**src/rtl/key_led_ctrl_if.sv**
```systemverilog
// key_led_ctrl_if: key event inputs and LED/mode outputs of key_led_ctrl.
//   key_flag0/1  : one-cycle debounced-edge pulses from the key debouncers
//   key_state0/1 : debounced key levels, 0 = pressed
//   led          : 4-bit LED drive, 1 = on
//   mode         : current mode (00 IDLE, 01 COUNT, 10 RUN, 11 BLINK)
// The slave modport is the controller; the master modport is whoever drives the keys.
interface key_led_ctrl_if;
  logic       key_flag0;
  logic       key_state0;
  logic       key_flag1;
  logic       key_state1;
  logic [3:0] led;
  logic [1:0] mode;

  modport slave (
    input  key_flag0, key_state0, key_flag1, key_state1,
    output led, mode
  );

  modport master (
    output key_flag0, key_state0, key_flag1, key_state1,
    input  led, mode
  );
endinterface

```
**src/rtl/key_led_ctrl.sv**
```systemverilog
// key_led_ctrl: 4-mode key controller and LED pattern scheduler.
//   Clk   : system clock, rising edge
//   Rst_n : asynchronous active-low reset
//   bus   : key_led_ctrl_if.slave (key flags/levels in, led/mode out)
// key1 presses step the mode IDLE->COUNT->RUN->BLINK->IDLE; key0 presses act
// within the mode. An internal prescaler produces the RUN/BLINK pattern ticks.
module key_led_ctrl #(
  parameter int TICK_CNT  = 25_000_000,
  parameter int TICK_FAST = 6_250_000
) (
  input  logic           Clk,
  input  logic           Rst_n,
  key_led_ctrl_if.slave  bus
);

  localparam int PW = (TICK_CNT > 2) ? $clog2(TICK_CNT) : 1;
  localparam logic [PW-1:0] LIM_SLOW = PW'(TICK_CNT - 1);
  localparam logic [PW-1:0] LIM_FAST = PW'(TICK_FAST - 1);

  typedef enum logic [1:0] {IDLE = 2'b00, COUNT = 2'b01, RUN = 2'b10, BLINK = 2'b11} mode_t;

  mode_t         mode_q, mode_n;
  logic [3:0]    led_q, led_n;
  logic [3:0]    cnt_q, cnt_n;
  logic          dir_q, dir_n;   // 0 = left, 1 = right
  logic          spd_q, spd_n;   // 0 = slow, 1 = fast
  logic          ph_q,  ph_n;
  logic [PW-1:0] psc_q, psc_n;

  logic          p0, p1, tick;
  logic [PW-1:0] lim;

  // Only press edges count; release flags arrive with state = 1.
  assign p0 = bus.key_flag0 & ~bus.key_state0;
  assign p1 = bus.key_flag1 & ~bus.key_state1;

  assign bus.led  = led_q;
  assign bus.mode = mode_q;

  always_ff @(posedge Clk or negedge Rst_n) begin
    if (!Rst_n) begin
      mode_q <= IDLE;
      led_q  <= 4'b0000;
      cnt_q  <= 4'd0;
      dir_q  <= 1'b0;
      spd_q  <= 1'b0;
      ph_q   <= 1'b0;
      psc_q  <= '0;
    end else begin
      mode_q <= mode_n;
      led_q  <= led_n;
      cnt_q  <= cnt_n;
      dir_q  <= dir_n;
      spd_q  <= spd_n;
      ph_q   <= ph_n;
      psc_q  <= psc_n;
    end
  end

  always_comb begin
    mode_n = mode_q;
    led_n  = led_q;
    cnt_n  = cnt_q;
    dir_n  = dir_q;
    spd_n  = spd_q;
    ph_n   = ph_q;
    psc_n  = psc_q;
    lim    = (mode_q == BLINK && spd_q) ? LIM_FAST : LIM_SLOW;
    tick   = (mode_q == RUN || mode_q == BLINK) && (psc_q == lim);

    if (p1) begin
      // Mode change wins over any same-cycle key0 press; cnt is retained.
      psc_n = '0;
      dir_n = 1'b0;
      spd_n = 1'b0;
      ph_n  = 1'b0;
      unique case (mode_q)
        IDLE:    begin mode_n = COUNT; led_n = cnt_q;   end
        COUNT:   begin mode_n = RUN;   led_n = 4'b0001; end
        RUN:     begin mode_n = BLINK; led_n = 4'b0000; end
        default: begin mode_n = IDLE;  led_n = 4'b0000; end
      endcase
    end else begin
      unique case (mode_q)
        IDLE: begin
          led_n = 4'b0000;
          psc_n = '0;
        end
        COUNT: begin
          psc_n = '0;
          if (p0) cnt_n = cnt_q + 4'd1;
          led_n = cnt_n;
        end
        RUN: begin
          psc_n = tick ? '0 : psc_q + 1'b1;
          if (p0) dir_n = ~dir_q;
          // A coincident key0 press already steers this rotation.
          if (tick) led_n = dir_n ? {led_q[0], led_q[3:1]} : {led_q[2:0], led_q[3]};
        end
        default: begin
          // A speed change restarts the period and suppresses a coincident tick.
          if (p0) begin
            spd_n = ~spd_q;
            psc_n = '0;
          end else begin
            psc_n = tick ? '0 : psc_q + 1'b1;
            if (tick) begin
              ph_n  = ~ph_q;
              led_n = {4{~ph_q}};
            end
          end
        end
      endcase
    end
  end

endmodule

```
**src/flat_wrapper.sv**
```systemverilog
// flat-port wrapper written by rule: the top's interface ports become plain ports
module key_led_ctrl_flat 
#(
  parameter int TICK_CNT  = 25_000_000,
  parameter int TICK_FAST = 6_250_000
)
  (Clk, Rst_n, bus_key_flag0, bus_key_state0, bus_key_flag1, bus_key_state1, bus_led, bus_mode);
  key_led_ctrl_if bus_i ();
  input  logic Clk;
  input  logic Rst_n;
  input wire logic [$bits(bus_i.key_flag0)-1:0] bus_key_flag0;
  input wire logic [$bits(bus_i.key_state0)-1:0] bus_key_state0;
  input wire logic [$bits(bus_i.key_flag1)-1:0] bus_key_flag1;
  input wire logic [$bits(bus_i.key_state1)-1:0] bus_key_state1;
  output wire logic [$bits(bus_i.led)-1:0] bus_led;
  output wire logic [$bits(bus_i.mode)-1:0] bus_mode;
  assign bus_i.key_flag0 = bus_key_flag0;
  assign bus_i.key_state0 = bus_key_state0;
  assign bus_i.key_flag1 = bus_key_flag1;
  assign bus_i.key_state1 = bus_key_state1;
  assign bus_led = bus_i.led;
  assign bus_mode = bus_i.mode;
  key_led_ctrl #(.TICK_CNT(TICK_CNT), .TICK_FAST(TICK_FAST)) u_core (.Clk(Clk), .Rst_n(Rst_n), .bus(bus_i));
endmodule
```
**config.mk**
```make
export PLATFORM = ihp-sg13g2
export DESIGN_NAME = key_led_ctrl_flat
export DESIGN_NICKNAME = d
export VERILOG_FILES = /design/src/rtl/key_led_ctrl_if.sv /design/src/rtl/key_led_ctrl.sv /design/src/flat_wrapper.sv
export SDC_FILE = /design/constraint.sdc
export NUM_CORES = 1
export LEC_CHECK = 0
export BUFFER_PORTS_ARGS = -buffer_cell sg13g2_buf_2
export CAP_MARGIN = 20
export CORE_UTILIZATION = 50
export CTS_CLUSTER_DIAMETER = 120
export DETAILED_ROUTE_END_ITERATION = 12
export GPL_TIMING_DRIVEN = 0
export PLACE_DENSITY_LB_ADDON = 0.12
export SLEW_MARGIN = 40
export SYNTH_ARGS = -nofsm -noshare
export SYNTH_HDL_FRONTEND = slang
export SYNTH_SLANG_ARGS = --single-unit
```
**constraint.sdc**
```tcl
create_clock -name Clk -period 2.5 [get_ports Clk]
set_clock_uncertainty 0.1 [all_clocks]
set_input_delay 0 -clock Clk [delete_from_list [all_inputs] [get_ports Clk]]
set_output_delay 0 -clock Clk [all_outputs]
set_load 0.005 [all_outputs]
```
**ihp-sg13g2_excerpts/config.mk**
```make
# Some lines of ihp-sg13g2/config.mk
# A value set with ?= is a default, which the design's own settings replace.
export DONT_USE_CELLS += \
sg13g2_lgcp_1 \
sg13g2_sighold \
sg13g2_slgcp_1 \
sg13g2_dfrbp_2
export CORE_MARGIN ?= 17.5
export PLACE_DENSITY ?= 0.65
export MIN_ROUTING_LAYER    ?= Metal2
export MAX_ROUTING_LAYER    ?= Metal5
```
**ihp-sg13g2_excerpts/tech.lef**
```lef
# Some lines of ihp-sg13g2/lef/sg13g2_tech.lef
LAYER Metal2
  TYPE ROUTING ;
  DIRECTION VERTICAL ;
  PITCH 0.48 ;
  WIDTH 0.20 ;
END Metal2
LAYER Metal3
  TYPE ROUTING ;
  DIRECTION HORIZONTAL ;
  PITCH 0.42 ;
  WIDTH 0.20 ;
END Metal3
LAYER Metal4
  TYPE ROUTING ;
  DIRECTION VERTICAL ;
  PITCH 0.48 ;
  WIDTH 0.20 ;
END Metal4
LAYER Metal5
  TYPE ROUTING ;
  DIRECTION HORIZONTAL ;
  PITCH 0.42 ;
  WIDTH 0.20 ;
END Metal5
# Some lines of ihp-sg13g2/lef/sg13g2_stdcell.lef
SITE CoreSite
  CLASS CORE ;
  SIZE 0.48 BY 3.78 ;
END CoreSite
```
**ihp-sg13g2_excerpts/setRC.tcl**
```tcl
# Some lines of ihp-sg13g2/setRC.tcl
# kohm/um and pF/um, for estimates until the routed wires are extracted.
set_layer_rc -layer Metal2 -resistance 2.53519E-03 -capacitance 1.69121E-04
set_layer_rc -layer Metal3 -resistance 1.54329E-03 -capacitance 1.82832E-04
set_layer_rc -layer Metal4 -resistance 6.31424E-04 -capacitance 1.66454E-04
set_layer_rc -layer Metal5 -resistance 6.84051E-04 -capacitance 8.57431E-05
set_wire_rc -signal -resistance 2.07259E-03 -capacitance 1.73072E-04
set_wire_rc -clock -resistance 2.48603E-03 -capacitance 1.44812E-04
```
**ihp-sg13g2_excerpts/cells.lib**
```liberty
/* Excerpt of the cell library that the flow read, with its values unchanged. It holds, for a
   selection of cell families, the type with the most total area after synthesis of the first run.
   It also covers part of the worst setup path after synthesis of the first run. Delay tables are
   given for some arcs of that path. Other cells, attributes and tables are omitted. */
/* ihp-sg13g2/lib/sg13g2_stdcell_typ_1p20V_25C.lib */
library (sg13g2_stdcell_typ_1p20V_25C) {
  delay_model : table_lookup;
  capacitive_load_unit (1,pf);
  leakage_power_unit : "1pW";
  time_unit : "1ns";
  voltage_unit : "1V";
  nom_temperature : 25;
  nom_voltage : 1.2;
  operating_conditions (sg13g2_stdcell_typ_1p20V_25C) {
    process : 1;
    temperature : 25;
    voltage : 1.2;
  }
  lu_table_template (TIMING_DELAY_7x7ds1) {
    variable_1 : input_net_transition;
    variable_2 : total_output_net_capacitance;
  }
  cell (sg13g2_dfrbpq_1) {
    area : 48.9888;
    cell_leakage_power : 510.516;
    pin (Q) {
      direction : "output";
      function : "IQ";
    }
    pin (CLK) {
      direction : "input";
      capacitance : 0.00276968;
      rise_capacitance : 0.00296935;
      fall_capacitance : 0.00253673;
    }
    pin (D) {
      direction : "input";
      capacitance : 0.00141962;
      rise_capacitance : 0.00140953;
      fall_capacitance : 0.00142972;
    }
    pin (RESET_B) {
      direction : "input";
      capacitance : 0.00508666;
      rise_capacitance : 0.00509659;
      fall_capacitance : 0.00507838;
    }
    ff (IQ,IQN) {
      clear : "RESET_B'";
      clocked_on : "CLK";
      next_state : "D";
    }
  }
  cell (sg13g2_mux2_1) {
    area : 18.144;
    cell_leakage_power : 246.339;
    pin (X) {
      direction : "output";
      function : "(!S*A0)+(S*A1)";
    }
    pin (A0) {
      direction : "input";
      capacitance : 0.00278055;
      rise_capacitance : 0.00282301;
      fall_capacitance : 0.00273808;
    }
    pin (A1) {
      direction : "input";
      capacitance : 0.00288461;
      rise_capacitance : 0.0029269;
      fall_capacitance : 0.00284232;
    }
    pin (S) {
      direction : "input";
      capacitance : 0.00505031;
      rise_capacitance : 0.00509659;
      fall_capacitance : 0.00500403;
    }
  }
  cell (sg13g2_nand4_1) {
    area : 10.8864;
    pin (Y) {
      direction : "output";
      function : "!(A*B*C*D)";
      timing () {
        related_pin : "C";
        timing_sense : negative_unate;
        timing_type : combinational;
        cell_fall (TIMING_DELAY_7x7ds1) {
          index_1 ("0.0186, 0.0966, 0.174, 0.3294, 0.6408, 1.263, 2.5074");
          index_2 ("0.001, 0.0234, 0.039, 0.0648, 0.108, 0.18, 0.3");
          values ( \
            "0.0791897, 0.257114, 0.379621, 0.581898, 0.920276, 1.48483, 2.42468", \
            "0.10484, 0.287102, 0.410026, 0.612881, 0.951772, 1.51633, 2.45636", \
            "0.122763, 0.31317, 0.436788, 0.639716, 0.978718, 1.5433, 2.48382", \
            "0.149237, 0.359991, 0.487556, 0.692292, 1.03187, 1.59691, 2.53813", \
            "0.184844, 0.43981, 0.57861, 0.793643, 1.13878, 1.70466, 2.64554", \
            "0.231357, 0.56474, 0.728882, 0.968928, 1.3381, 1.91894, 2.86522", \
            "0.305536, 0.750595, 0.96008, 1.24848, 1.67121, 2.30329, 3.28792" \
          );
        }
      }
    }
    pin (A) {
      direction : "input";
      capacitance : 0.00287103;
      rise_capacitance : 0.00290247;
      fall_capacitance : 0.00283958;
    }
    pin (B) {
      direction : "input";
      capacitance : 0.00301034;
      rise_capacitance : 0.00310698;
      fall_capacitance : 0.00291369;
    }
    pin (C) {
      direction : "input";
      capacitance : 0.00302907;
      rise_capacitance : 0.00313842;
      fall_capacitance : 0.00291972;
    }
    pin (D) {
      direction : "input";
      capacitance : 0.00299934;
      rise_capacitance : 0.00312127;
      fall_capacitance : 0.00287742;
    }
  }
  cell (sg13g2_nor2_1) {
    area : 7.2576;
    cell_leakage_power : 82.9235;
    pin (Y) {
      direction : "output";
      function : "!(A+B)";
    }
    pin (A) {
      direction : "input";
      capacitance : 0.00304068;
      rise_capacitance : 0.00301218;
      fall_capacitance : 0.00306918;
    }
    pin (B) {
      direction : "input";
      capacitance : 0.00291906;
      rise_capacitance : 0.00299277;
      fall_capacitance : 0.00284534;
    }
  }
  cell (sg13g2_nor2_2) {
    area : 10.8864;
    pin (Y) {
      direction : "output";
      function : "!(A+B)";
      timing () {
        related_pin : "B";
        timing_sense : negative_unate;
        timing_type : combinational;
        cell_rise (TIMING_DELAY_7x7ds1) {
          index_1 ("0.0186, 0.0966, 0.174, 0.3294, 0.6408, 1.263, 2.5074");
          index_2 ("0.001, 0.0234, 0.039, 0.0648, 0.108, 0.18, 0.3");
          values ( \
            "0.0310609, 0.0993172, 0.144975, 0.219761, 0.344584, 0.552478, 0.899323", \
            "0.0515849, 0.133242, 0.179925, 0.255235, 0.380412, 0.588677, 0.935714", \
            "0.062146, 0.161613, 0.212425, 0.289809, 0.415365, 0.623506, 0.970105", \
            "0.0767924, 0.204997, 0.266687, 0.354271, 0.486423, 0.696637, 1.04305", \
            "0.0960221, 0.26652, 0.346924, 0.456857, 0.612191, 0.839146, 1.19266", \
            "0.121341, 0.34647, 0.454533, 0.599503, 0.797765, 1.07213, 1.46405", \
            "0.153764, 0.45101, 0.594452, 0.790402, 1.05603, 1.41106, 1.90204" \
          );
        }
      }
    }
    pin (A) {
      direction : "input";
      capacitance : 0.00580332;
      rise_capacitance : 0.0057576;
      fall_capacitance : 0.00584904;
    }
    pin (B) {
      direction : "input";
      capacitance : 0.00560432;
      rise_capacitance : 0.00575112;
      fall_capacitance : 0.00545751;
    }
  }
  cell (sg13g2_xor2_1) {
    area : 14.5152;
    cell_leakage_power : 184.817;
    pin (X) {
      direction : "output";
      function : "(A^B)";
    }
    pin (A) {
      direction : "input";
      capacitance : 0.00574527;
      rise_capacitance : 0.00581365;
      fall_capacitance : 0.00567688;
    }
    pin (B) {
      direction : "input";
      capacitance : 0.00513561;
      rise_capacitance : 0.00521677;
      fall_capacitance : 0.00505445;
    }
  }
}
```
# --- Cells and area after synthesis of the first run, for the excerpt's cell types ---
synth_cell_usage:
  columns: ["cell", "count", "total_area_um2"]
  rows:
  - ["dfrbpq_1", 38, 1861.6]
  - ["xor2_1", 16, 232.2]
  - ["nor2_1", 30, 217.7]
  - ["mux2_1", 10, 181.4]
  - ["nand4_1", 9, 98.0]
  - ["nor2_2", 2, 21.8]
  - ["other types (24)", 109, 1101.3]
  - ["total", 214, 3714.0]

# --- Worst setup path after synthesis of the first run, arc by arc ---
# No wires, ideal clock.
synth_path_start:
  kind: "register to register"
  launch_clk_at_ns: 0.0000
synth_path_arcs:
  columns: ["cell", "arc", "edge_in_out", "input_transition_ns", "fanout", "output_load_pF", "arc_delay_ns", "t_out_ns"]
  rows:
  - ["dfrbpq_1", "CLK->Q", "rise->rise", 0.0000, 5, 0.0170, 0.1937, 0.1937]
  - ["and4_2", "B->X", "rise->rise", 0.0784, 4, 0.0139, 0.2076, 0.4013]
  - ["nand4_1", "C->Y", "rise->fall", 0.0636, 3, 0.0161, 0.2157, 0.6170]
  - ["nor4_2", "C->Y", "fall->rise", 0.2113, 8, 0.0268, 0.3015, 0.9184]
  - ["nand4_1", "D->Y", "rise->fall", 0.2934, 1, 0.0050, 0.1823, 1.1008]
  - ["xor2_1", "B->X", "fall->fall", 0.1102, 1, 0.0055, 0.1284, 1.2292]
  - ["nor2_2", "B->Y", "fall->rise", 0.0674, 1, 0.0014, 0.0453, 1.2745]
synth_path_end:
  t_arrival_ns: 1.2745
  required_time_ns: 2.2798
  slack_ns: 1.0053

==> flow_summary.json, run 1 <==
{
  "drv_fanout": 0,
  "layout-drive-gt1-share": 0.116,
  "syn_area_per_cell_um2": 17.4,
  "leakage_nw": 206,
  "wl_um": 6140,
  "cts_buffers": 9,
  "die_area_mm2": 0.0147,
  "io_buffers": 11,
  "period_share": 0.754,
  "ctsResizeCount": 0,
  "wl_per_cell_um": 24.5,
  "grt_use_total": 0.0637,
  "ys_ff_latch": 38,
  "grt_max_degree": 9,
  "crit_buf_inv": 5,
  "start_util": 0.520,
  "cp_max_fo": 8,
  "grt_pass1_wl_um": 10200,
  "hold_viol_final": 0,
  "critPathCaptureType": "register",
  "ys_dominant_reg_cell": "dfrbpq_1",
  "fmax_mhz": 531,
  "syn_to_final_growth_pct": 9.97,
  "status": "complete, no violations",
  "yosysSeqAreaShare": 0.501,
  "min_path_type": "input port to register",
  "cap_violations": 0,
  "io_pins": 12,
  "place.gp.congestion": 0.518,
  "p_per_area_mw_per_mm2": 386,
  "viasPerCell": 6.50,
  "die_w_um": 121,
  "core_mm2": 0.00715,
  "syn_nets": 220,
  "layout_commonest_cell": "dfrbpq_1",
  "final.min_clock_period_ns": 1.88,
  "grt_pass1_vias": 1708,
  "cts_tree": "done",
  "cts_setup_buffers": 0,
  "clk_pin_slew_ns": 0.04,
  "clock_sinks": 38,
  "dp_hpwl_um": 4560,
  "route.detailed.drc": 0,
  "wl_metal3_um": 2800,
  "tns_ns": 0,
  "setup_violations": 0,
  "route.metal4.wl_um": 126,
  "syn_area_mm2": 0.00371,
  "place_inst": 236,
  "yosysWarnings": 1,
  "cp_data_required_time_ns": 2.51,
  "cp_common_cell": "buf_2",
  "vias": 1624,
  "cts-root-buf": "buf_4",
  "worst_ep_arrival_time_ns": 1.89,
  "dieHeight_um": 121,
  "cpPeakStageDelay_ns": 0.21,
  "drtIter0Drc": 74,
  "grt.overflow.total": 0,
  "reg2regPathDepth": 11,
  "antenna_found_initial": 0,
  "ant_nets": 0,
  "wl_metal2_um": 3210,
  "path_class": "register to register",
  "taps": 0,
  "grt_setup_unrepaired": "no",
  "worstMarginPinSlew_ns": 0.400,
  "drt_pass1_iterations": 4,
  "crit_chain": "buf_2 -> buf_1 -> nand2b_1 -> or4_1 -> mux2_1 -> nor4_2 -> or2_1 -> buf_2 -> buf_2 -> buf_1 -> nor2_1",
  "fin_nets": 256,
  "ir_worst_vdd_uv": 3450,
  "cts_max_path_buffers": 2,
  "layout_common_cells": "38 x dfrbpq_1, 30 x nor2_1, 19 x nand2_1",
  "htreeDepth": 3,
  "fillers": 394,
  "ys_types": 30,
  "slew_viol_final": 0,
  "diodes": 0,
  "slew_headroom": 0.841,
  "holdPathStages": 4,
  "cp-start-kind": "register",
  "synth_cells": 214,
  "worst-path-stages": 11,
  "critPathTopFamily": "simple AND/OR/NAND/NOR gates",
  "clk_latency_ns": 0.23,
  "fin_cells": 250,
  "rows": 22,
  "cpMaxStageDelayCell": "or4_1"
}
[repair_timing]
action,CTS,global route
endpoints found under the hold margin,3,0
setup endpoints to repair,0,0
hold buffers,3,0
[Yosys cell counts (all sizes together) (3+ instances only)]
| cell type | n | area, µm² |
|---|---|---|
| a21oi | 5 | 45.4 |
| and2 | 7 | 63.5 |
| and3 | 4 | 50.8 |
| buf | 7 | 56.2 |
| dfrbpq | 38 | 1860 |
| inv | 3 | 16.3 |
| mux2 | 10 | 181 |
| nand2 | 19 | 138 |
| nand2b | 5 | 45.4 |
| nand3 | 11 | 99.8 |
| nand4 | 9 | 98.0 |
| nor2 | 32 | 240 |
| nor2b | 5 | 45.4 |
| nor4 | 3 | 54.4 |
| o21ai | 11 | 99.8 |
| or2 | 4 | 36.3 |
| xnor2 | 15 | 218 |
| xor2 | 16 | 232 |
[sequential cells by signal, summed over array words and instances (netlist names)]
register	flops
u_core.bus.led	4
u_core.bus.mode	2
u_core.cnt_q	4
u_core.dir_q	1
u_core.ph_q	1
u_core.psc_q	25
u_core.spd_q	1
[layer usage]
metal,track usage,share of wire,vias to the layer above
Metal4,0.00129,0.021,0
Metal5,0,0,-
Metal1,-,-,827
Metal2,0.154,0.52,764
Metal3,0.105,0.46,33
[logic make-up after synthesis]
kind of cell,after synthesis,share of synthesized area
flip-flops,38,0.501
AO/OA/AOI/OAI,20,0.0523
XOR/XNOR,31,0.121
multiplexers,10,0.0489
buffers and inverters,10,0.0195
AND/OR/NAND/NOR,105,0.257
[worst reg2reg max path: cells and delay by family, from the launching register on]
kind	cells	stage delay, ns
simple gates	5	0.69
buf+inv	5	0.66
flops	1	0.17
mux	1	0.13
[cell type report]
cell class | count | area [µm²] | area share
repair buffers | 25 | 229 | 0.0560
clock buffers | 9 | 131 | 0.0320
plain buffers | 7 | 56.2 | 0.0138
inverters | 3 | 16.3 | 0.00400
flip-flops and latches | 38 | 1860 | 0.456
clock inverters | 2 | 10.9 | 0.00267
multi-input cells | 166 | 1780 | 0.436
[worst paths after layout]
path                                              from                           to  slack (ns)
hold / removal                          bus_key_state0  u_core.cnt_q[0]$_DFFE_PN0P_        0.03
hold reg to reg            u_core.cnt_q[3]$_DFFE_PN0P_  u_core.cnt_q[3]$_DFFE_PN0P_        0.21
max in group asynchronous                        Rst_n   u_core.psc_q[13]$_DFF_PN0_        1.67
setup / recovery            u_core.psc_q[17]$_DFF_PN0_   u_core.psc_q[12]$_DFF_PN0_        0.62
setup reg to reg            u_core.psc_q[17]$_DFF_PN0_   u_core.psc_q[12]$_DFF_PN0_        0.62
min in group asynchronous                        Rst_n     u_core.dir_q$_DFFE_PN0P_        0.07
[per-stage QoR]
stage | setup slack (ns) | hold slack (ns) | power (W) | util | cell area, µm²
2_1_floorplan | 1.01 | -0.00299 | 0.00120 | - | 3710
3_3_place_gp | 0.828 | 0.138 | 0.00128 | 0.534 | 3810
3_5_place_dp | 0.640 | 0.142 | 0.00131 | 0.545 | 3890
4_1_cts | 0.613 | 0.00740 | 0.00158 | 0.572 | 4080
5_1_grt | 0.456 | 0.0170 | 0.00165 | 0.572 | 4080
6_report | 0.615 | 0.0270 | 0.00157 | 0.572 | 4080
[report_power, final]
part	internal, W	total [W]	switching (W)
clock	0.000134	0.000271	0.000137
combinational	0.000145	0.000301	0.000156
sequential	0.000943	0.00100	0.0000601
Power figures use the tool's default switching activity.
==> run 2, diff against run 1 <==
==> constraint.sdc (replaced) <==
create_clock -name Clk -period 1.8 [get_ports Clk]
set_clock_uncertainty 0.1 [all_clocks]
set_input_delay 0 -clock Clk [delete_from_list [all_inputs] [get_ports Clk]]
set_output_delay 0 -clock Clk [all_outputs]
set_load 0.005 [all_outputs]
==> run 2 against run 1 <==
Against the previous run:
- setup slack lost 0.46 ns
- register-to-register slack worse by 0.46 ns
- clock power grew 38%
- via count rose by 1.4%
- sequential share of layout area shrank 0.52 points
- total power rose by 39%
==> flow_summary.json, run 2 (synthesis results as in run 1) <==
{
  "status": "complete, no violations",
  "critPathTopFamily": "simple AND/OR/NAND/NOR gates",
  "route.detailed.drc": 0,
  "cp-start-kind": "register",
  "tns_ns": 0,
  "core_mm2": 0.00715,
  "layout_commonest_cell": "dfrbpq_1",
  "antenna_found_initial": 0,
  "ir_worst_vdd_uv": 4770,
  "grt_max_degree": 9,
  "hold_viol_final": 0,
  "cts-root-buf": "buf_4",
  "leakage_nw": 203,
  "setup_violations": 0,
  "fillers": 396,
  "drv_fanout": 0,
  "clk_pin_slew_ns": 0.04,
  "cts_max_path_buffers": 2,
  "cp_data_required_time_ns": 1.81,
  "io_pins": 12,
  "cp_max_fo": 8,
  "die_area_mm2": 0.0147,
  "dieHeight_um": 121,
  "cts_tree": "done",
  "slew_headroom": 0.840,
  "path_class": "register to register",
  "syn_to_final_growth_pct": 11.2,
  "timing.hold.ws_ns": 0.0279,
  "period_share": 0.914,
  "multi_input_area_mm2": 0.00178,
  "grt_pass1_wl_um": 10200,
  "cpMaxStageDelayCell": "nand4_1",
  "largest_reg_flops": 25,
  "taps": 0,
  "cpPeakStageDelay_ns": 0.28,
  "holdPathStages": 4,
  "worstMarginPinSlew_ns": 0.400,
  "grt.overflow.total": 0,
  "clock_sinks": 38,
  "wl_um": 6200,
  "clk_latency_ns": 0.23,
  "cap_violations": 0,
  "worst-path-stages": 8,
  "fmax_mhz": 608,
  "worst_ep_arrival_time_ns": 1.66,
  "min_path_type": "input port to register",
  "critPathCaptureType": "register",
  "final.min_clock_period_ns": 1.65,
  "vias": 1646,
  "rows": 22,
  "power_w": 0.00219,
  "diodes": 0,
  "io_buffers": 11,
  "layout-drive-gt1-share": 0.125,
  "crit_chain": "and4_2 -> nand4_1 -> nor4_2 -> buf_2 -> buf_1 -> nand3_1 -> xnor2_1 -> nor2_1",
  "seqCellArea_mm2": 0.00186,
  "dp_hpwl_um": 4560,
  "layout_common_cells": "38 x dfrbpq_1, 30 x nor2_1, 19 x nand2_1",
  "place.gp.congestion": 0.518,
  "viasPerCell": 6.45,
  "die_w_um": 121,
  "p_per_area_mw_per_mm2": 530,
  "grt_pass1_vias": 1704,
  "cts_buffers": 9,
  "drt_pass1_iterations": 4,
  "ant_nets": 0,
  "drtIter0Drc": 66,
  "slew_viol_final": 0,
  "fin_nets": 261,
  "top_register": "u_core.psc_q",
  "wl_per_cell_um": 24.3,
  "grt_setup_unrepaired": "no",
  "htreeDepth": 3,
  "reg2regPathDepth": 8,
  "grt_use_total": 0.0637,
  "start_util": 0.520,
  "crit_buf_inv": 2
}
## run 2: changes by cell type in the layout (fill, tap and decap cells not counted), sizes merged
cell	previous run	this run
buf	38	43
## run 2: per-layer routing
layer   share of wire  global-route usage  wire, µm  vias up
Metal2           0.50               0.154      3080      763
Metal3           0.45               0.105      2810       45
Metal5              0                   0         0        -
Metal1              -                   -         -      838
Metal4          0.051             0.00129       318        0
## run 2: through the flow
stage | worst slack [ns] | cell area (µm²) | std cells | utilization
after floorplan | 0.305 | 3710 | 214 | -
after global placement | 0.128 | 3810 | 225 | 0.534
after global routing | 0.0158 | 4130 | 255 | 0.578
after CTS | 0.0261 | 4090 | 250 | 0.572
after detailed placement | -0.0604 | 3890 | 236 | 0.545
final | 0.154 | 4130 | 255 | 0.578
## run 2: tightest hold or removal path: cells and delay by family
kind	cells	cell delay, ns
AND/OR/NAND/NOR	2	0.20
buffers and inverters	1	0.06
XOR/XNOR	1	0.06
## run 2: timing repair
action	CTS	global route
endpoints found under the setup margin	8	10
hold buffers	3	0
setup buffers	0	5
gates cloned	0	0
resized for setup	2	1
hold endpoints to repair	3	0
pin swaps	0	2
## run 2: cell type report
class                           instances  area share
Buffer                                  7      0.0136
Clock buffer                            9      0.0316
Inverter                                3     0.00395
Multi-Input combinational cell        166       0.431
Clock inverter                          2     0.00264
Sequential cell                        38       0.451
Timing Repair Buffer                   30      0.0668
## run 2: worst paths after layout
path,start,end,slack [ns]
max in group asynchronous,Rst_n,u_core.psc_q[13]$_DFF_PN0_,0.97
worst min-delay path,bus_key_state0,u_core.cnt_q[0]$_DFFE_PN0P_,0.03
worst min register to register,u_core.cnt_q[3]$_DFFE_PN0P_,u_core.cnt_q[3]$_DFFE_PN0P_,0.21
worst max register to register,u_core.psc_q[0]$_DFF_PN0_,u_core.psc_q[22]$_DFF_PN0_,0.15
worst max-delay path,u_core.psc_q[0]$_DFF_PN0_,u_core.psc_q[22]$_DFF_PN0_,0.15
min in group asynchronous,Rst_n,u_core.dir_q$_DFFE_PN0P_,0.07
## run 2: where the power goes
| group | internal [W] | total (W) | switching [W] |
|---|---|---|---|
| Clock | 0.000186 | 0.000374 | 0.000187 |
| Sequential | 0.00131 | 0.00139 | 0.0000836 |
| Combinational | 0.000206 | 0.000423 | 0.000216 |
| Total | 0.00170 | 0.00219 | 0.000487 |
